Note: the PDK is modified. The flow below ran on ASAP7 with modified .lib files, in which the cells' delays, pin capacitances and power were randomly rescaled. The results are therefore not those of the original ASAP7. The other PDK files (.lef, .gds, wire RC) are unchanged.

<file path="config.mk">
export PLATFORM = asap7
export DESIGN_NAME = sao_lcu_feeder
export DESIGN_NICKNAME = d
export VERILOG_FILES = /design/src/rtl/sao_lcu_feeder.sv
export SDC_FILE = /design/constraint.sdc
export NUM_CORES = 1
export LEC_CHECK = 0
export ABC_AREA = 1
export BC_NLDM_LIB_FILES = /design/modified/asap7sc7p5t_AO_RVT_FF_nldm_211120.lib /design/modified/asap7sc7p5t_INVBUF_RVT_FF_nldm_220122.lib /design/modified/asap7sc7p5t_OA_RVT_FF_nldm_211120.lib /design/modified/asap7sc7p5t_SIMPLE_RVT_FF_nldm_211120.lib /design/modified/asap7sc7p5t_SEQ_RVT_FF_nldm_220123.lib
export CELL_PAD_IN_SITES_DETAIL_PLACEMENT = 0
export CELL_PAD_IN_SITES_GLOBAL_PLACEMENT = 1
export CORE_MARGIN = 1.2
export CORE_UTILIZATION = 50
export CORNER = BC
export DETAILED_ROUTE_END_ITERATION = 16
export DONT_BUFFER_PORTS = 1
export GPL_TIMING_DRIVEN = 0
export PLACE_DENSITY = 0.83
export SLEW_MARGIN = 0
export SYNTH_ARGS = -nofsm -noshare
export SYNTH_HDL_FRONTEND = slang
export SYNTH_SLANG_ARGS = --single-unit
</file>
<file path="constraint.sdc">
# times in ps, capacitances in fF
create_clock -name clk -period 200 [get_ports clk]
set_input_delay 10 -clock clk [delete_from_list [all_inputs] [get_ports clk]]
set_output_delay 10 -clock clk [all_outputs]
set_load 5 [all_outputs]
</file>
<file path="src/rtl/sao_lcu_feeder.sv">
// sao_lcu_feeder: streams a 128x128 frame from SRAM to an SAO filter in LCU raster order.
// Optional running pixel checksum is built when SAO_FEED_CHKSUM_EN is defined.
module sao_lcu_feeder (
    input  logic        clk,
    input  logic        reset,
    input  logic        start,
    input  logic [1:0]  lcu_size_cfg,
    output logic        ram_cen,
    output logic [13:0] ram_a,
    input  logic [7:0]  ram_q,
    output logic [5:0]  prm_idx,
    input  logic [1:0]  prm_type,
    input  logic [4:0]  prm_band_pos,
    input  logic        prm_eo_class,
    input  logic [15:0] prm_offset,
    output logic        in_en,
    output logic [7:0]  din,
    output logic [1:0]  sao_type,
    output logic [4:0]  sao_band_pos,
    output logic        sao_eo_class,
    output logic [15:0] sao_offset,
    output logic [2:0]  lcu_x,
    output logic [2:0]  lcu_y,
    output logic [1:0]  lcu_size,
    input  logic        busy,
    input  logic        finish,
    output logic        done,
    output logic [15:0] chksum
);

    typedef enum logic [2:0] {IDLE, PRIME, STREAM, WAIT_FIN, DONE} state_t;

    typedef struct packed {
        logic        last;
        logic [1:0]  size;
        logic [2:0]  x;
        logic [2:0]  y;
        logic [1:0]  typ;
        logic [4:0]  band;
        logic        eo;
        logic [15:0] off;
    } meta_t;

    typedef struct packed {
        logic [7:0] pix;
        meta_t      m;
    } ent_t;

    state_t     state;
    logic [1:0] size_q;
    logic [2:0] fx;
    logic [2:0] fy;
    logic [5:0] fr;
    logic [5:0] fc;
    logic       fetch_end;

    meta_t      pend;
    ent_t       skid;
    ent_t       outr;
    ent_t       incoming;
    logic       pend_v;
    logic       skid_v;
    logic       out_v;

    logic [5:0] n_m1;
    logic [2:0] lpr_m1;
    logic [6:0] row_a;
    logic [6:0] col_a;
    logic       last_c;
    logic       last_r;
    logic       last_x;
    logic       last_y;
    logic       streaming;
    logic       acc;
    logic       issue;
    logic       start_ok;
    logic [1:0] occ_next;

    always_comb begin
        unique case (size_q)
            2'd0:    n_m1 = 6'd15;
            2'd1:    n_m1 = 6'd31;
            default: n_m1 = 6'd63;
        endcase
    end

    assign lpr_m1 = 3'd7 >> size_q;
    assign last_c = (fc == n_m1);
    assign last_r = (fr == n_m1);
    assign last_x = (fx == lpr_m1);
    assign last_y = (fy == lpr_m1);

    // Both halves stay below 128, so concatenation equals (row << 7) + col.
    assign row_a = ({4'd0, fy} << (3'd4 + {1'b0, size_q})) + {1'b0, fr};
    assign col_a = ({4'd0, fx} << (3'd4 + {1'b0, size_q})) + {1'b0, fc};
    assign prm_idx = ({3'd0, fy} << (2'd3 - size_q)) + {3'd0, fx};

    assign start_ok  = (state == IDLE) && start && (lcu_size_cfg != 2'd3);
    assign streaming = (state == STREAM);
    assign acc       = out_v && !busy && streaming;

    // Issue only if the read landing next cycle still finds a free slot.
    assign occ_next = {1'b0, out_v} + {1'b0, skid_v} + {1'b0, pend_v} - {1'b0, acc};
    assign issue    = (state == PRIME) ||
                      (streaming && !fetch_end && (occ_next <= 2'd1));

    assign ram_cen = !issue;
    assign ram_a   = issue ? {row_a, col_a} : 14'd0;

    assign incoming = {ram_q, pend};

    assign in_en        = acc;
    assign din          = outr.pix;
    assign sao_type     = outr.m.typ;
    assign sao_band_pos = outr.m.band;
    assign sao_eo_class = outr.m.eo;
    assign sao_offset   = outr.m.off;
    assign lcu_x        = outr.m.x;
    assign lcu_y        = outr.m.y;
    assign lcu_size     = outr.m.size;

    always_ff @(posedge clk) begin
        if (reset) begin
            state <= IDLE;
            done  <= 1'b0;
        end else begin
            done <= 1'b0;
            unique case (state)
                IDLE:     if (start_ok) state <= PRIME;
                PRIME:    state <= STREAM;
                STREAM:   if (acc && outr.m.last) state <= WAIT_FIN;
                WAIT_FIN: if (finish) begin
                    state <= DONE;
                    done  <= 1'b1;
                end
                DONE:     state <= IDLE;
                default:  state <= IDLE;
            endcase
        end
    end

    always_ff @(posedge clk) begin
        if (reset) begin
            size_q    <= 2'd0;
            fx        <= 3'd0;
            fy        <= 3'd0;
            fr        <= 6'd0;
            fc        <= 6'd0;
            fetch_end <= 1'b0;
        end else if (start_ok) begin
            size_q    <= lcu_size_cfg;
            fx        <= 3'd0;
            fy        <= 3'd0;
            fr        <= 6'd0;
            fc        <= 6'd0;
            fetch_end <= 1'b0;
        end else if (issue) begin
            if (!last_c) begin
                fc <= fc + 6'd1;
            end else begin
                fc <= 6'd0;
                if (!last_r) begin
                    fr <= fr + 6'd1;
                end else begin
                    fr <= 6'd0;
                    if (!last_x) begin
                        fx <= fx + 3'd1;
                    end else begin
                        fx <= 3'd0;
                        if (!last_y) fy <= fy + 3'd1;
                        else fetch_end <= 1'b1;
                    end
                end
            end
        end
    end

    always_ff @(posedge clk) begin
        if (reset) begin
            pend   <= '0;
            skid   <= '0;
            outr   <= '0;
            pend_v <= 1'b0;
            skid_v <= 1'b0;
            out_v  <= 1'b0;
        end else begin
            pend_v <= issue;
            if (issue) begin
                pend <= {last_c & last_r & last_x & last_y, size_q, fx, fy,
                         prm_type, prm_band_pos, prm_eo_class, prm_offset};
            end
            if (!out_v || acc) begin
                if (skid_v) begin
                    outr   <= skid;
                    out_v  <= 1'b1;
                    skid_v <= pend_v;
                    if (pend_v) skid <= incoming;
                end else begin
                    out_v <= pend_v;
                    if (pend_v) outr <= incoming;
                end
            end else if (pend_v) begin
                skid   <= incoming;
                skid_v <= 1'b1;
            end
        end
    end

`ifdef SAO_FEED_CHKSUM_EN
    logic [15:0] sum_q;

    always_ff @(posedge clk) begin
        if (reset || start_ok) sum_q <= 16'd0;
        else if (acc) sum_q <= sum_q + {8'd0, outr.pix};
    end

    assign chksum = sum_q;
`else
    assign chksum = 16'd0;
`endif

endmodule
</file>
<file path="asap7_excerpts/config.mk">
# From asap7/config.mk (excerpt)
# A value set with ?= is a default, which the design's own settings replace.
export DONT_USE_CELLS          = *x1p*_ASAP7* *xp*_ASAP7*
export DONT_USE_CELLS          += SDF* ICG*
export MIN_ROUTING_LAYER       ?= M2
export MIN_CLK_ROUTING_LAYER   ?= M4
export MAX_ROUTING_LAYER       ?= M7
</file>
<file path="asap7_excerpts/tech.lef">
# From asap7/lef/asap7_tech_1x_201209.lef (excerpt)
LAYER M1
  TYPE ROUTING ;
  DIRECTION VERTICAL ;
  PITCH 0.036 ;
  WIDTH 0.018 ;
END M1
LAYER M2
  TYPE ROUTING ;
  DIRECTION HORIZONTAL ;
  WIDTH 0.018 ;
  PITCH 0.045 0.036 ;
END M2
LAYER M3
  TYPE ROUTING ;
  DIRECTION VERTICAL ;
  PITCH 0.036 ;
  WIDTH 0.018 ;
END M3
LAYER M4
  TYPE ROUTING ;
  DIRECTION HORIZONTAL ;
  PITCH 0.048 ;
  WIDTH 0.024 ;
END M4
LAYER M5
  TYPE ROUTING ;
  DIRECTION VERTICAL ;
  PITCH 0.048 ;
  WIDTH 0.024 ;
END M5
LAYER M6
  TYPE ROUTING ;
  DIRECTION HORIZONTAL ;
  PITCH 0.064 ;
  WIDTH 0.032 ;
END M6
LAYER M7
  TYPE ROUTING ;
  DIRECTION VERTICAL ;
  PITCH 0.064 ;
  WIDTH 0.032 ;
  TYPE ROUTING ;
  DIRECTION VERTICAL ;
END M7
# From asap7/lef/asap7sc7p5t_28_R_1x_220121a.lef (excerpt)
SITE asap7sc7p5t
  CLASS CORE ;
  SIZE 0.054 BY 0.270 ;
END asap7sc7p5t
</file>
<file path="asap7_excerpts/setRC.tcl">
# From asap7/setRC.tcl (excerpt)
# kohm/um and fF/um, for estimates until the routed wires are extracted.
set_layer_rc -layer M2 -resistance 4.62311E-02 -capacitance 1.84542E-01
set_layer_rc -layer M3 -resistance 3.63251E-02 -capacitance 1.53955E-01
set_layer_rc -layer M4 -resistance 2.03083E-02 -capacitance 1.89434E-01
set_layer_rc -layer M5 -resistance 1.93005E-02 -capacitance 1.71593E-01
set_layer_rc -layer M6 -resistance 1.18619E-02 -capacitance 1.76146E-01
set_layer_rc -layer M7 -resistance 1.25311E-02 -capacitance 1.47030E-01
set_wire_rc -signal -resistance 3.23151E-02 -capacitance 1.73323E-01
set_wire_rc -clock -resistance 5.13971E-02 -capacitance 1.44549E-01
</file>
<file path="asap7_excerpts/modified/cells.lib">
/* Modified .lib (not the original ASAP7 values) */
/* An excerpt, not the whole library; the values are the modified ones that the flow read. It holds,
   for a selection of cell families, the type with the most instances after synthesis of run 1. Some
   cells of the worst setup path after layout of run 1 are included. Some of that path's arcs have
   their delay table, with only the index points near the path's slews and loads. Of an arc's
   conditions, only those that set its delay on the path are kept. Further tables are examples, with
   their first few index points only. Units and nominal conditions, the same in each file, are given
   once. Other cells, attributes and tables are omitted. */
/* /design/modified/asap7sc7p5t_AO_RVT_FF_nldm_211120.lib (modified) */
library (asap7sc7p5t_AO_RVT_FF_nldm_211120) {
  delay_model : table_lookup;
  capacitive_load_unit (1,ff);
  leakage_power_unit : "1pW";
  time_unit : "1ps";
  voltage_unit : "1V";
  nom_voltage : 0.77;
  lu_table_template (delay_template_7x7_x1) {
    variable_1 : input_net_transition;
    variable_2 : total_output_net_capacitance;
  }
  power_lut_template (power_template_7x7_x1) {
    variable_1 : input_transition_time;
    variable_2 : total_output_net_capacitance;
  }
  cell (AO21x1_ASAP7_75t_R) {
    area : 0.08748;
    leakage_power () {
      value : 51.6695;
    }
    pin (Y) {
      direction : output;
      function : "(A1 * A2) + (B)";
      timing () {
        related_pin : "B";
        timing_sense : positive_unate;
        timing_type : combinational;
        when : "(!A1 * A2)";
        cell_fall (delay_template_7x7_x1) {
          index_1 ("5, 10, 20");
          index_2 ("1.44, 2.88, 5.76");
          values ( \
            "10.9881, 13.4152, 17.8428", \
            "11.7027, 14.1226, 18.557", \
            "13.0532, 15.4878, 19.9243" \
          );
        }
      }
      internal_power () {
        related_pin : "B";
        when : "(!A1 * !A2)";
        rise_power (power_template_7x7_x1) {
          index_1 ("5, 10, 20");
          index_2 ("0.72, 1.44");
          values ( \
            "0.0859485, 0.0899919", \
            "0.0818216, 0.0851488", \
            "0.0794052, 0.0824212" \
          );
        }
      }
    }
    pin (A1) {
      direction : input;
      capacitance : 0.886611;
    }
    pin (A2) {
      direction : input;
      capacitance : 0.906867;
    }
    pin (B) {
      direction : input;
      capacitance : 0.907282;
    }
  }
}
/* /design/modified/asap7sc7p5t_INVBUF_RVT_FF_nldm_220122.lib (modified) */
library (asap7sc7p5t_INVBUF_RVT_FF_nldm_211120) {
  lu_table_template (delay_template_7x7_x1) {
    variable_1 : input_net_transition;
    variable_2 : total_output_net_capacitance;
  }
  cell (BUFx12f_ASAP7_75t_R) {
    area : 0.26244;
    pin (Y) {
      direction : output;
      function : "A";
      timing () {
        related_pin : "A";
        timing_sense : positive_unate;
        timing_type : combinational;
        cell_fall (delay_template_7x7_x1) {
          index_1 ("20, 40");
          index_2 ("5.76, 11.52");
          values ( \
            "15.1782, 16.7638", \
            "19.1019, 20.7687" \
          );
        }
      }
    }
    pin (A) {
      direction : input;
      capacitance : 3.59041;
    }
  }
  cell (BUFx2_ASAP7_75t_R) {
    area : 0.0729;
    leakage_power () {
      value : 66.1037;
    }
    pin (Y) {
      direction : output;
      function : "A";
    }
    pin (A) {
      direction : input;
      capacitance : 0.796318;
    }
  }
  cell (INVx1_ASAP7_75t_R) {
    area : 0.04374;
    leakage_power () {
      value : 21.8529;
    }
    pin (Y) {
      direction : output;
      function : "!A";
      timing () {
        related_pin : "A";
        timing_sense : negative_unate;
        timing_type : combinational;
        cell_fall (delay_template_7x7_x1) {
          index_1 ("10, 20, 40");
          index_2 ("0.72, 1.44, 2.88, 5.76, 11.52");
          values ( \
            "3.90088, 5.23823, 7.504, 11.8632, 20.6288", \
            "4.91132, 6.70573, 9.47687, 14.0245, 22.7274", \
            "6.17167, 8.59102, 12.3382, 17.9849, 26.9986" \
          );
        }
      }
    }
    pin (A) {
      direction : input;
      capacitance : 0.765762;
    }
  }
}
/* /design/modified/asap7sc7p5t_OA_RVT_FF_nldm_211120.lib (modified) */
library (asap7sc7p5t_OA_RVT_FF_nldm_211120) {
  lu_table_template (delay_template_7x7_x1) {
    variable_1 : input_net_transition;
    variable_2 : total_output_net_capacitance;
  }
  cell (OA21x2_ASAP7_75t_R) {
    area : 0.10206;
    leakage_power () {
      value : 108.922;
    }
    pin (Y) {
      direction : output;
      function : "(A1 * B) + (A2 * B)";
      timing () {
        related_pin : "A1";
        timing_sense : positive_unate;
        timing_type : combinational;
        cell_rise (delay_template_7x7_x1) {
          index_1 ("5, 10, 20");
          index_2 ("1.44, 2.88, 5.76");
          values ( \
            "11.5195, 13.3833, 16.5759", \
            "12.5959, 14.4601, 17.6502", \
            "14.6596, 16.5046, 19.6882" \
          );
        }
      }
    }
    pin (A1) {
      direction : input;
      capacitance : 0.60599;
    }
    pin (A2) {
      direction : input;
      capacitance : 0.63552;
    }
    pin (B) {
      direction : input;
      capacitance : 0.623595;
    }
  }
}
/* /design/modified/asap7sc7p5t_SIMPLE_RVT_FF_nldm_211120.lib (modified) */
library (asap7sc7p5t_SIMPLE_RVT_FF_nldm_250407) {
  lu_table_template (delay_template_7x7) {
    variable_1 : input_net_transition;
    variable_2 : total_output_net_capacitance;
  }
  power_lut_template (power_template_7x7) {
    variable_1 : input_transition_time;
    variable_2 : total_output_net_capacitance;
  }
  cell (AND2x2_ASAP7_75t_R) {
    area : 0.08748;
    pin (Y) {
      direction : output;
      function : "(A * B)";
      timing () {
        related_pin : "A";
        timing_sense : positive_unate;
        timing_type : combinational;
        cell_fall (delay_template_7x7) {
          index_1 ("10, 20, 40");
          index_2 ("1.44, 2.88");
          values ( \
            "10.8833, 12.3724", \
            "13.0784, 14.5682", \
            "16.5539, 18.1095" \
          );
        }
      }
    }
    pin (A) {
      direction : input;
      capacitance : 0.808704;
    }
    pin (B) {
      direction : input;
      capacitance : 0.825126;
    }
  }
  cell (AND3x2_ASAP7_75t_R) {
    area : 0.10206;
    cell_leakage_power : 58.8312;
    leakage_power () {
      value : 58.8312;
    }
    pin (Y) {
      direction : output;
      function : "(A * B * C)";
    }
    pin (A) {
      direction : input;
      capacitance : 0.9354;
    }
    pin (B) {
      direction : input;
      capacitance : 0.875639;
    }
    pin (C) {
      direction : input;
      capacitance : 0.923091;
    }
  }
  cell (FAx1_ASAP7_75t_R) {
    area : 0.20412;
    cell_leakage_power : 91.6209;
    leakage_power () {
      value : 91.6209;
    }
    pin (CON) {
      direction : output;
      function : "(!A * !B) + (!A * !CI) + (!B * !CI)";
      timing () {
        related_pin : "B";
        timing_sense : negative_unate;
        timing_type : combinational;
        when : "(!A * CI)";
        cell_rise (delay_template_7x7) {
          index_1 ("5, 10");
          index_2 ("0.72, 1.44");
          values ( \
            "9.58458, 12.0436", \
            "10.4415, 12.9327" \
          );
        }
      }
    }
    pin (SN) {
      direction : output;
      function : "(A * B * !CI) + (A * !B * CI) + (!A * B * CI) + (!A * !B * !CI)";
    }
    pin (A) {
      direction : input;
      capacitance : 2.04328;
    }
    pin (B) {
      direction : input;
      capacitance : 2.24198;
    }
    pin (CI) {
      direction : input;
      capacitance : 1.65129;
    }
  }
  cell (NAND2x1_ASAP7_75t_R) {
    area : 0.08748;
    cell_leakage_power : 45.2741;
    leakage_power () {
      value : 45.2741;
    }
    pin (Y) {
      direction : output;
      function : "(!A) + (!B)";
      timing () {
        related_pin : "A";
        timing_sense : negative_unate;
        timing_type : combinational;
        cell_rise (delay_template_7x7) {
          index_1 ("10, 20, 40");
          index_2 ("1.44, 2.88");
          values ( \
            "6.38859, 8.58301", \
            "8.2269, 10.5078", \
            "10.9607, 13.9326" \
          );
        }
      }
      internal_power () {
        related_pin : "B";
        rise_power (power_template_7x7) {
          index_1 ("5, 10");
          index_2 ("0.72, 1.44, 2.88");
          values ( \
            "0.194244, 0.212372, 0.228958", \
            "0.177162, 0.19289, 0.211183" \
          );
        }
      }
    }
    pin (A) {
      direction : input;
      capacitance : 1.35951;
    }
    pin (B) {
      direction : input;
      capacitance : 1.36149;
    }
  }
  cell (NOR2x1_ASAP7_75t_R) {
    area : 0.08748;
    cell_leakage_power : 32.111;
    leakage_power () {
      value : 32.111;
    }
    pin (Y) {
      direction : output;
      function : "(!A * !B)";
      timing () {
        related_pin : "A";
        timing_sense : negative_unate;
        timing_type : combinational;
        cell_rise (delay_template_7x7) {
          index_1 ("5, 10");
          index_2 ("0.72, 1.44, 2.88");
          values ( \
            "6.93307, 8.86336, 12.6387", \
            "8.1784, 10.1703, 13.9646" \
          );
        }
      }
    }
    pin (A) {
      direction : input;
      capacitance : 1.23107;
    }
    pin (B) {
      direction : input;
      capacitance : 1.24773;
    }
  }
  cell (OR2x2_ASAP7_75t_R) {
    area : 0.08748;
    cell_leakage_power : 123.887;
    leakage_power () {
      value : 123.887;
    }
    pin (Y) {
      direction : output;
      function : "(A) + (B)";
      timing () {
        related_pin : "A";
        timing_sense : positive_unate;
        timing_type : combinational;
        cell_rise (delay_template_7x7) {
          index_1 ("5, 10, 20");
          index_2 ("1.44, 2.88, 5.76");
          values ( \
            "14.7122, 17.1382, 21.4148", \
            "16.3197, 18.7394, 23.024", \
            "19.3495, 21.7691, 26.0423" \
          );
        }
      }
    }
    pin (A) {
      direction : input;
      capacitance : 0.688943;
    }
    pin (B) {
      direction : input;
      capacitance : 0.68645;
    }
  }
  cell (TIELOx1_ASAP7_75t_R) {
    area : 0.04374;
    cell_leakage_power : 1.30807;
    leakage_power () {
      value : 1.30807;
    }
    pin (L) {
      direction : output;
      function : "0";
    }
  }
  cell (XOR2x2_ASAP7_75t_R) {
    area : 0.16038;
    cell_leakage_power : 104.095;
    leakage_power () {
      value : 104.095;
    }
    pin (Y) {
      direction : output;
      function : "(A * !B) + (!A * B)";
      timing () {
        related_pin : "A";
        timing_sense : non_unate;
        timing_type : combinational;
        cell_rise (delay_template_7x7) {
          index_1 ("5, 10");
          index_2 ("2.88, 5.76");
          values ( \
            "23.227, 27.2067", \
            "24.5576, 28.5365" \
          );
        }
      }
    }
    pin (A) {
      direction : input;
      capacitance : 1.16512;
    }
    pin (B) {
      direction : input;
      capacitance : 1.26564;
    }
  }
}
/* /design/modified/asap7sc7p5t_SEQ_RVT_FF_nldm_220123.lib (modified) */
library (asap7sc7p5t_SEQ_RVT_FF_nldm_220123) {
  lu_table_template (delay_template_7x7) {
    variable_1 : input_net_transition;
    variable_2 : total_output_net_capacitance;
  }
  power_lut_template (passive_power_template_7x1) {
    variable_1 : input_transition_time;
  }
  cell (DFFHQNx1_ASAP7_75t_R) {
    area : 0.2916;
    leakage_power () {
      value : 105.489;
    }
    pin (QN) {
      direction : output;
      function : "IQN";
    }
    pin (CLK) {
      direction : input;
      capacitance : 0.54289;
      internal_power () {
        when : "(!D * !QN)";
        fall_power (passive_power_template_7x1) {
          index_1 ("5, 10, 20");
          values ( \
            "0.722639, 0.716806, 0.711614" \
          );
        }
      }
    }
    pin (D) {
      direction : input;
      capacitance : 0.646204;
    }
    ff (IQN,IQNN) {
      clocked_on : "CLK";
      next_state : "!D";
    }
  }
  cell (DFFHQNx2_ASAP7_75t_R) {
    area : 0.30618;
    pin (QN) {
      direction : output;
      function : "IQN";
      timing () {
        related_pin : "CLK";
        timing_sense : non_unate;
        timing_type : rising_edge;
        cell_fall (delay_template_7x7) {
          index_1 ("5, 10, 20");
          index_2 ("1.44, 2.88, 5.76");
          values ( \
            "29.9312, 32.9958, 37.8873", \
            "31.0904, 34.153, 39.0459", \
            "33.141, 36.2031, 41.0955" \
          );
        }
      }
    }
    pin (CLK) {
      direction : input;
      capacitance : 0.542837;
    }
    pin (D) {
      direction : input;
      capacitance : 0.646415;
    }
    ff (IQN,IQNN) {
      clocked_on : "CLK";
      next_state : "!D";
    }
  }
}
</file>
(results with the modified .lib)
==> Use of the excerpt's cells after synthesis of run 1 <==
{ "synth_cells_by_type": {"columns": ["cell_type", "n", "total_area_um2"], "rows": [
  ["DFFHQNx1", 143, 41.699],
  ["INVx1", 126, 5.511],
  ["AO21x1", 124, 10.848],
  ["NAND2x1", 103, 9.010],
  ["BUFx2", 92, 6.707],
  ["OA21x2", 84, 8.573],
  ["NOR2x1", 52, 4.549],
  ["AND3x2", 24, 2.449],
  ["AND2x2", 13, 1.137],
  ["XOR2x2", 11, 1.764],
  ["BUFx12f", 5, 1.312],
  ["OR2x2", 5, 0.437],
  ["FAx1", 4, 0.816],
  ["TIELOx1", 1, 0.044],
  ["other types (21)", 153, 18.210],
  ["total", 940, 113.068]
]} }

==> Worst setup path after layout of run 1, arc by arc <==
With extracted wires. A load is pins plus wire; the timer also models wire resistance, so a delay can differ from the table's value at that load.
{ "layout_launch": {"path_kind": "register to output", "launch_clock_arrival_ps": 63.3} }
{ "layout_path_arcs": {"columns": ["cell_type", "arc", "edges", "input_wire_delay_ps", "in_slew_ps", "fanout", "output_load_fF", "cell_delay_ps"], "rows": [
  ["DFFHQNx2", "CLK -> QN", "rise -> fall", 0.0, 13.7, 2, 4.68, 37.7],
  ["BUFx12f", "A -> Y", "fall -> fall", 0.6, 20.7, 2, 3.77, 14.7],
  ["BUFx3", "A -> Y", "fall -> fall", 0.1, 5.3, 9, 12.19, 18.1],
  ["NAND2x1", "A -> Y", "fall -> rise", 3.1, 24.7, 2, 1.69, 9.3],
  ["INVx1", "A -> Y", "rise -> fall", 0.1, 10.5, 1, 1.02, 4.5],
  ["AO21x1", "B -> Y", "fall -> fall", 0.1, 5.3, 1, 2.30, 12.4],
  ["FAx1", "B -> CON", "fall -> rise", 0.1, 9.7, 1, 0.82, 10.7],
  ["INVx1", "A -> Y", "rise -> fall", 0.0, 17.5, 3, 2.97, 9.1],
  ["AND2x2", "A -> Y", "fall -> fall", 0.2, 12.3, 1, 1.24, 11.1],
  ["XOR2x2", "A -> Y", "fall -> rise", 0.1, 4.5, 1, 5.28, 26.0]
]} }
{ "layout_path_end": {"arrival_time_ps": 222.1, "required_ps": 190.0, "path_slack_ps": -32.1} }

(results with the modified .lib)
==> impl_results.md, run 1 <==
* Status: finished with violations
* Failing checks: negative setup slack
* Post-route DRC at 0
* Area Overhead vs Synth at 24.8%
* Hold Slack at 3.89 ps
* Die height at 17.4 um
* Rows at 55
* Largest net degree at the start of global routing at 17
* IO Port Bufs at 0
* Die Span X at 17.4 um
* CTS tree: done
* Via-to-Cell Ratio at 6.23
* Max-slew violations at 0
* Die Area at 304 um^2
* Max-Slew Margin vs Limit at 77.9%
* Antenna Cells at 0
* Later-pin clock latency in the skew report at 63 ps
* Critical Path End Type: output port
* Worst path required time at 190 ps
* Leak Pwr at 68.8 nW
* 1st-iter DRT viols at 136
* Top cell type by total area after synthesis: DFFHQNx1
* RSZ-0062 raised after global routing: true
* Clock-pin slew on the worst setup and hold paths at 14 ps
* Peak Freq at 4.31 GHz
* Final WS setup at -32.1 ps
* Starting density of the core at 50.9%
* Vias at 8307
* Fillers at 1192
* Area occupied by multi-input gates at 56.0 um^2
* Clock Path Buffers at 2
* TritonRoute pass-1 iters at 4
* Netlist cell types at 35
* R2r setup slk at 6 ps
* Global-route wire length before repair at 3820 um
* All-Layer GR Usage at 9.75%
* Clock skew at 4.57 ps
* Sequential fraction of the synthesis area at 36.9%
* Synth area leaders: DFFHQNx1 37%, AO21x1 9.6%, NAND2x1 8.0%, OA21x2 7.6%, AOI21x1 6.8%
* Syn. warnings at 1
* Synth top area share at 36.9%
* # clock sinks at 143
* Worst Path Max Fanout at 9
* Crit path time final at 232 ps
* Number of setup violations in the final report at 18
* Post-Syn Instances at 940
* Post-Synthesis Cell Area at 113 um^2
* Final core occ at 63.5%
* Period Utilization, post-route at 116%
* Fraction of registers with async set/reset at 0%
* HPWL Detailed at 1690 um
* Routability Congestion at 0.540
* CTS Root Cell: BUFx4
* ANT nets after route at 0
* Routed len/inst at 1.83 um
* Ys flop type: DFFHQNx1
* Fraction of layout cells with a size suffix above 1 at 46.0%
* Crit path kind: reg2out
* Post-Syn Area per Cell at 0.120 um^2
* Sequential cell area at 41.7 um^2
* Area of the core at 222 um^2
* Total Nets Final at 1253
* Clock buffer count from CTS at 17
* Worst Tran Pin Value at 70.6 ps
* Routed WL at 2430 um
* Hold Vio Cnt, Final at 0
* Startpoint Class: flop
* Synth Register Bits at 143
* VDD IR max at 11.1 mV
* IO Pins at 118
* Grt total ovfl at 0
* Hold Crit Class: in2reg
* PwrDens at 31400 nW/um^2
* H-tree lvl count at 4
* Vias in the first global route at 7737
* Crit path DAT at 222 ps
* Max-Cap Viols at 0
==> cells in the final DEF (no fill, tap or decap), drive strengths merged, types with 11 or more instances in the layout <==
cell type	count
BUF	368
INV	148
DFFHQN	143
AO21	124
NAND2	111
OA21	84
AOI21	66
NOR2	54
AND3	29
TIELO	16
NAND3	14
AND2	13
XOR2	11
==> worst paths after layout <==
kind                                start  cells after the start      endpoint
worst max-delay path            size_q[1]                      9    prm_idx[4]
worst min-delay path                reset                      5  incoming[32]
worst max register to register   state[0]                     15  incoming[11]
worst min register to register   skid[18]                      1      skid[18]
==> power by group <==
part	switching [mW]	leakage (nW)	internal (mW)	total, mW
registers	0.190	16.4	1.44	1.63
logic	1.08	49.0	0.737	1.81
clock network	0.535	3.34	0.452	0.987
total	1.80	68.8	2.63	4.43
==> state kept, by name, summed over array words and instances, names as in the netlist <==
| register | cells |
|---|---|
| sao_offset | 16 |
| skid | 41 |
| lcu_x | 3 |
| sao_band_pos | 5 |
| done | 1 |
| sao_eo_class | 1 |
| incoming | 33 |
| outr | 1 |
| fr | 6 |
| out_v | 1 |
| size_q | 2 |
| lcu_size | 2 |
| pend_v | 1 |
| fc | 6 |
| fy | 3 |
| state | 3 |
| sao_type | 2 |
| skid_v | 1 |
| fetch_end | 1 |
| fx | 3 |
| din | 8 |
| lcu_y | 3 |
==> cell usage after synthesis, types with 2 or more instances <==
cell type	number
XNOR2x2	2
AND3x1	5
AO22x1	2
OA211x2	10
BUFx6f	5
AO21x1	124
DFFHQNx1	143
OR3x1	3
BUFx12f	5
XOR2x2	11
OA21x2	84
INVx1	126
BUFx4f	6
AOI21x1	66
OR2x2	5
OAI21x1	10
NAND2x2	8
AND3x2	24
BUFx2	92
NOR2x1	52
AND2x2	13
OR3x4	2
NAND2x1	103
INVx2	7
BUFx3	5
NAND3x1	14
FAx1	4
NOR2x2	2
==> final cells by class <==
class	instances	area share (%)
Sequential cell	143	29.6
Clock inverter	13	0.982
Multi-Input combinational cell	547	39.7
Clock buffer	19	2.70
Inverter	136	4.50
Buffer	112	7.10
Tap cell	110	2.27
Tie cell	16	0.496
Timing Repair Buffer	237	12.7
==> metrics by stage <==
stage	area (um^2)	setup slack [ps]	instances	power (mW)	setup TNS [ps]
floorplan	114	22.1	955	2.98	0
global placement	117	14.9	1065	3.12	0
CTS	140	-37.1	1326	4.38	-321
global route	141	-39.4	1333	4.55	-322
finish	141	-32.1	1333	4.43	-198
detailed placement	117	14.0	1065	3.13	0
==> cell families after synthesis <==
| group | count (synthesis) | share of synthesized area, % |
|---|---|---|
| buffers and inverters | 249 | 14.3 |
| flip-flops | 143 | 36.9 |
| AND/OR/NAND/NOR | 233 | 19.9 |
| other | 1 | 0.0387 |
| AO/OA/AOI/OAI | 297 | 26.4 |
| XOR/XNOR | 13 | 1.84 |
| adder cells (fa/ha/maj) | 4 | 0.722 |
==> routing by layer <==
layer / vias to the layer above / track usage (%) / wire length [um]
M1: 3460 / - / -
M2: 4380 / 23.3 / 1030
M3: 391 / 19.2 / 1150
M4: 76 / 2.98 / 198
M5: 0 / 1.99 / 61
M6: 0 / 0 / 0
M7: - / 0 / 0
==> worst max-delay path, cell delays in order (launching register included) <==
cell      delay, ps
DFFHQNx2         38
BUFx12f          15
BUFx3            18
NAND2x1           9
INVx1             4
AO21x1           12
FAx1             11
INVx1             9
AND2x2           11
XOR2x2           26
==> what timing repair did <==
item,4_1_cts,5_1_grt
gates cloned,1,1
pin swaps,16,12
hold buffers,206,1
endpoints found under the setup margin,20,35
resized for setup,27,11
setup buffers,22,7
hold endpoints to repair,124,1
No activity file was read; power rests on OpenSTA's default activity.
==> inputs of run 2 (changes only) <==
--- a/config.mk
+++ b/config.mk
@@ -16,6 +16,7 @@
 export DONT_BUFFER_PORTS = 1
 export GPL_TIMING_DRIVEN = 0
 export PLACE_DENSITY = 0.83
+export SETUP_SLACK_MARGIN = 50.0
 export SLEW_MARGIN = 0
 export SYNTH_ARGS = -nofsm -noshare
 export SYNTH_HDL_FRONTEND = slang
(results with the modified .lib)
==> run 2 against run 1 <==
Against the previous run:
- clock power increased by 9%
- critical path depth increased by 1
- highest routed layer unchanged
- the flow still finishes with violations (negative setup slack)
- non-clock buffer count increased by 37
- final cell count increased by 3.0%
- die area unchanged
- via count increased by 3.3%
- clock skew increased by 3.6 ps
- final area increased by 7.8%
- largest power group unchanged
==> impl_results.md, run 2 (synthesized netlist as in run 1, its figures left out) <==
* Status: finished with violations
* Failing checks: negative setup slack
* Post-placement cell count at 1065
* Critical path's largest stage delay at 30 ps
* Area of the core at 222 um^2
* Crit path kind: reg2out
* Crit path DAT at 223 ps
* Leak Pwr at 79.6 nW
* Global-route wire length before repair at 4050 um
* Grt total ovfl at 0
* Die height at 17.4 um
* Die Area at 304 um^2
* Die Span X at 17.4 um
* Number of setup violations in the final report at 39
* Worst-path cell chain: BUFx6f -> BUFx12f -> NOR2x2 -> NAND2x1 -> OR2x2 -> FAx1 -> FAx1 -> INVx1 -> AND2x2 -> XOR2x2
* Cell mode on critical path: FAx1
* HPWL Detailed at 1700 um
* Hold Vio Cnt, Final at 0
* Clock Path Buffers at 2
* Clock-pin slew on the worst setup and hold paths at 13 ps
* Clock skew at 8.18 ps
* 1st-iter DRT viols at 129
* Worst path required time at 190 ps
* # clock sinks at 143
* Later-pin clock latency in the skew report at 66 ps
* Max-Slew Margin vs Limit at 77.5%
* Comb pwr share at 44.0%
* Vias in the first global route at 8004
* CTS tree: done
* Most frequent cells in the layout: 269 x BUFx2, 142 x DFFHQNx1, 123 x AO21x1
* Area Overhead vs Synth at 34.5%
* Routability Congestion at 0.558
* IO Pins at 118
* Max-slew violations at 0
* CTS Root Cell: BUFx4
* Startpoint Class: flop
* CP bufs+invs at 3
* Clock power share at 22.1%
* Worst Tran Pin Value at 72.1 ps
* All-Layer GR Usage at 10.4%
* Worst Path Max Fanout at 3
* H-tree lvl count at 4
* PwrDens at 32200 nW/um^2
* Setup TNS at -316 ps
* Sequential Power Share at 33.8%
* TritonRoute pass-1 iters at 4
* Largest net degree at the start of global routing at 17
* Hold Crit Class: in2reg
* Peak Freq at 4.29 GHz
* VDD IR max at 11.6 mV
* Antenna Cells at 0
* Final core occ at 68.4%
* ANT nets after route at 0
* Via-to-Cell Ratio at 6.25
* IO Port Bufs at 0
* Commonest non-fill, non-tap cell in the layout: BUFx2
* P_int at 2.93 mW
* Final WS setup at -33.0 ps
* Vias at 8584
* RSZ-0062 raised after global routing: true
* Sw frac at 40.1%
* Number of flip-flops under the largest register name at 41
* Max-Cap Viols at 0
* Rows at 55
* Post-route DRC at 0
* Crit-path slowest cell: DFFHQNx1
* Routed WL at 2670 um
* Largest register by flop count: skid
* Final cell count without fillers at 1373
* Critical Path End Type: output port
* Fraction of layout cells with a size suffix above 1 at 50.8%
* Period Utilization, post-route at 116%
* Largest delay share family, worst path: simple AND/OR/NAND/NOR gates
* Crit path time final at 233 ps
* Net Sw Power at 1.96 mW
* Routed len/inst at 1.95 um
* Total Nets Final at 1293
* Clock buffer count from CTS at 17
* Starting density of the core at 50.9%
run 2: cell types whose count changed in the layout (fill, tap and decap cells not counted), moves of 5 or more:
cell	delta
BUFx12f	+11
BUFx2	-28
BUFx3	+14
BUFx6f	+42
INVx1	-5
INVx3	+6
NAND2x1	-31
NAND2x2	+32
run 2: worst paths after layout:
path / from / to / slack (ps) / cells past startpoint
hold / removal: lcu_size_cfg[0] / size_q[0] / 4 / 8
setup / recovery: size_q[1] / prm_idx[4] / -33 / 10
hold reg to reg: skid[14] / skid[14] / 27 / 1
setup reg to reg: state[1] / incoming[16] / -8 / 12
run 2: metrics by stage:
step / total power [mW] / worst slack, ps / instance area, um^2 / hold WS (ps)
2_1_floorplan: 3.09 / 28.4 / 115 / 17.5
3_3_place_gp: 3.23 / 22.5 / 119 / 18.0
3_5_place_dp: 3.24 / 22.4 / 119 / 18.0
4_1_cts: 4.65 / -35.6 / 146 / 2.92
5_1_grt: 5.02 / -40.3 / 152 / 2.19
6_report: 4.90 / -33.0 / 152 / 3.53
run 2: what timing repair did:
action	CTS	global route
resized for setup	100	70
hold endpoints to repair	123	1
setup endpoints to repair	140	145
cloned	8	7
hold buffers	192	1
setup buffers	38	30
pin swaps	26	63
run 2: final cells by class:
type | instances | area [um^2]
Inverter | 136 | 6.53
Timing Repair inverter | 2 | 0.160
Clock inverter | 8 | 0.802
Fill cell | 1121 | 70.1
Timing Repair Buffer | 273 | 24.5
Clock buffer | 24 | 5.00
Tap cell | 110 | 3.21
Buffer | 113 | 11.4
Sequential cell | 143 | 41.7
Tie cell | 16 | 0.700
Multi-Input combinational cell | 548 | 58.1
run 2: power groups by stage:
stage                     Sequential (mW)  Combinational [mW]  Clock [mW]
after floorplan                      1.66                1.43           0
after global placement               1.68                1.55           0
after detailed placement             1.69                1.55           0
after CTS                            1.65                1.92        1.08
after global routing                 1.67                2.23        1.12
final                                1.66                2.16        1.08
run 2: worst min-delay path: cells and delay by family:
| family | cells | cell delay, ps |
|---|---|---|
| AO/OA/AOI/OAI | 2 | 12 |
| buffers and inverters | 6 | 56 |
run 2: layer usage:
layer | track usage, % | share of wire (%) | wire [um]
M7 | 0 | 0 | 0
M6 | 0 | 0 | 0
M5 | 2.24 | 2.7 | 72
M4 | 2.93 | 8.3 | 222
M3 | 21.1 | 49 | 1300
M2 | 24.4 | 40 | 1080
==> inputs of run 3 (changes only) <==
--- a/config.mk
+++ b/config.mk
@@ -10,13 +10,13 @@
 export CELL_PAD_IN_SITES_DETAIL_PLACEMENT = 0
 export CELL_PAD_IN_SITES_GLOBAL_PLACEMENT = 1
 export CORE_MARGIN = 1.2
-export CORE_UTILIZATION = 50
+export CORE_UTILIZATION = 53
 export CORNER = BC
 export DETAILED_ROUTE_END_ITERATION = 16
 export DONT_BUFFER_PORTS = 1
 export GPL_TIMING_DRIVEN = 0
-export PLACE_DENSITY = 0.83
-export SETUP_SLACK_MARGIN = 50.0
+export PLACE_DENSITY = 0.87
+export SETUP_SLACK_MARGIN = 5.0
 export SLEW_MARGIN = 0
 export SYNTH_ARGS = -nofsm -noshare
 export SYNTH_HDL_FRONTEND = slang
==> constraint.sdc (replaced) <==
# times in ps, capacitances in fF
create_clock -name clk -period 270 [get_ports clk]
set_input_delay 13.5 -clock clk [delete_from_list [all_inputs] [get_ports clk]]
set_output_delay 13.5 -clock clk [all_outputs]
set_load 5 [all_outputs]
(results with the modified .lib)
==> run 3 against run 2 <==
Against the previous run:
- the run now ends clean
- critical path depth stayed put
- critical endpoint unchanged
- clock skew grew 2.3 ps
- register-to-register slack improved by 79 ps
==> impl_results.md, run 3 (synthesized netlist as in run 1, its figures left out) <==
* Area of the core at 208 um^2
* Global-route wire length before repair at 3800 um
* Area Overhead vs Synth at 21.4%
* All-Layer GR Usage at 10.3%
* Final core occ at 66.0%
* Rows at 53
* Critical Path End Type: output port
* Routed len/inst at 1.86 um
* H-tree lvl count at 4
* PwrDens at 23600 nW/um^2
* Peak Freq at 3.93 GHz
* M2 wire length at 971 um
* Grt total ovfl at 0
* CTS Root Cell: BUFx4
* CTS tree: done
* Antenna Cells at 0
* Sequential cell area at 41.7 um^2
* Worst path required time at 257 ps
* CP bufs+invs at 3
* Status: complete, no violations
* Post-route DRC at 0
* Final WS setup at 15.5 ps
* Later-pin clock latency in the skew report at 68 ps
* Starting density of the core at 54.4%
* 1st-iter DRT viols at 125
* Largest delay share family, worst path: simple AND/OR/NAND/NOR gates
* Crit path kind: reg2out
* Worst-path cell chain: BUFx6f -> BUFx12f -> NOR2x1 -> NAND2x1 -> OR2x2 -> FAx1 -> FAx1 -> INVx1 -> AND2x2 -> XOR2x2
* Number of flip-flops under the largest register name at 41
* Clock skew at 10.4 ps
* M3 WL at 1170 um
* Die Span X at 17.0 um
* Vias at 8186
* Worst Tran Pin Value at 71.3 ps
* Vias in the first global route at 7783
* Pre-CTS setup slack at 81.0 ps
* RSZ-0062 raised after global routing: false
* Cell mode on critical path: FAx1
* Hold Vio Cnt, Final at 0
* Hold Slack at 1.96 ps
* Clock buffer count from CTS at 17
* Startpoint Class: flop
* Total Nets Final at 1223
* Via-to-Cell Ratio at 6.30
* Cts repair resizes at 0
* IO Pins at 118
* Routability Congestion at 0.535
* Crit path DAT at 241 ps
* Fraction of layout cells with a size suffix above 1 at 43.8%
* Routed WL at 2410 um
* Max-slew violations at 0
* Die height at 17.0 um
* Leak Pwr at 65.8 nW
* Area occupied by multi-input gates at 55.2 um^2
* VDD IR max at 8.39 mV
* Die Area at 289 um^2
* # clock sinks at 143
* Commonest non-fill, non-tap cell in the layout: BUFx2
* Crit path time final at 255 ps
* Period Utilization, post-route at 94.3%
* Critical path's largest stage delay at 30 ps
* TritonRoute pass-1 iters at 4
* Crit-path slowest cell: DFFHQNx1
* Tot Pwr at 3.25 mW
* Most frequent cells in the layout: 298 x BUFx2, 143 x DFFHQNx1, 126 x INVx1
* Clock Path Buffers at 2
* Number of setup violations in the final report at 0
* Setup TNS at 0 ps
* IO Port Bufs at 0
* Clock-pin slew on the worst setup and hold paths at 13 ps
* Max-Slew Margin vs Limit at 77.7%
* WL M4 at 198 um
* ANT nets after route at 0
* Fillers at 1106
* Hold Crit Class: in2reg
* Largest net degree at the start of global routing at 17
* Max-Cap Viols at 0
* Largest register by flop count: skid
* Worst Path Max Fanout at 10
* HPWL Detailed at 1680 um
-- run 3: changes by cell type in the layout (fill, tap and decap cells not counted), sizes merged --
cell / delta
CKINVDC: -1
INV: +2
NAND2: -1
BUF: -70
-- run 3: worst min-delay path, stage by stage --
cell and delay (ps):
BUFx2 10, BUFx2 11, BUFx2 12, OA211x2 15, BUFx2 11
-- run 3: through the flow --
stage,area (um^2),std cells
after CTS,137,1296
after floorplan,114,955
after global placement,117,1061
final,137,1299
after global routing,137,1299
after detailed placement,117,1061
-- run 3: path summary, 6_finish.rpt --
check	from	to	slack [ps]	cells past startpoint
max	size_q[1]	prm_idx[4]	15	10
min	ram_q[3]	skid[36]	2	5
max reg2reg	state[1]	incoming[10]	72	13
min reg2reg	skid[21]	skid[21]	27	1
-- run 3: routing by layer --
layer,share of wire (%),vias up,global-route usage (%)
M4,8.2,80,3.25
M7,0,-,0
M2,40,4316,23.5
M3,48,390,21.0
M1,-,3400,-
M6,0,0,0
M5,3.0,0,2.40
-- run 3: where the power goes --
group	internal (mW)	total (mW)	switching (mW)
registers	1.06	1.20	0.142
clock network	0.385	0.787	0.401
logic	0.490	1.25	0.765
-- run 3: cell type report --
cell class              instances  share of cell area, %
plain buffers                 113                   7.20
clock buffers                  21                   3.24
clock inverters                11                  0.712
inverters                     136                   4.56
multi-input cells             547                   40.2
flip-flops and latches        143                   30.4
well taps                     106                   2.25
tie cells                      16                  0.510
repair buffers                206                   10.9
-- run 3: repair_timing --
action                                  in CTS  in global routing
hold buffers                               203                  3
endpoints found under the setup margin       0                  0
endpoints found under the hold margin      113                  3
setup buffers                                0                  0
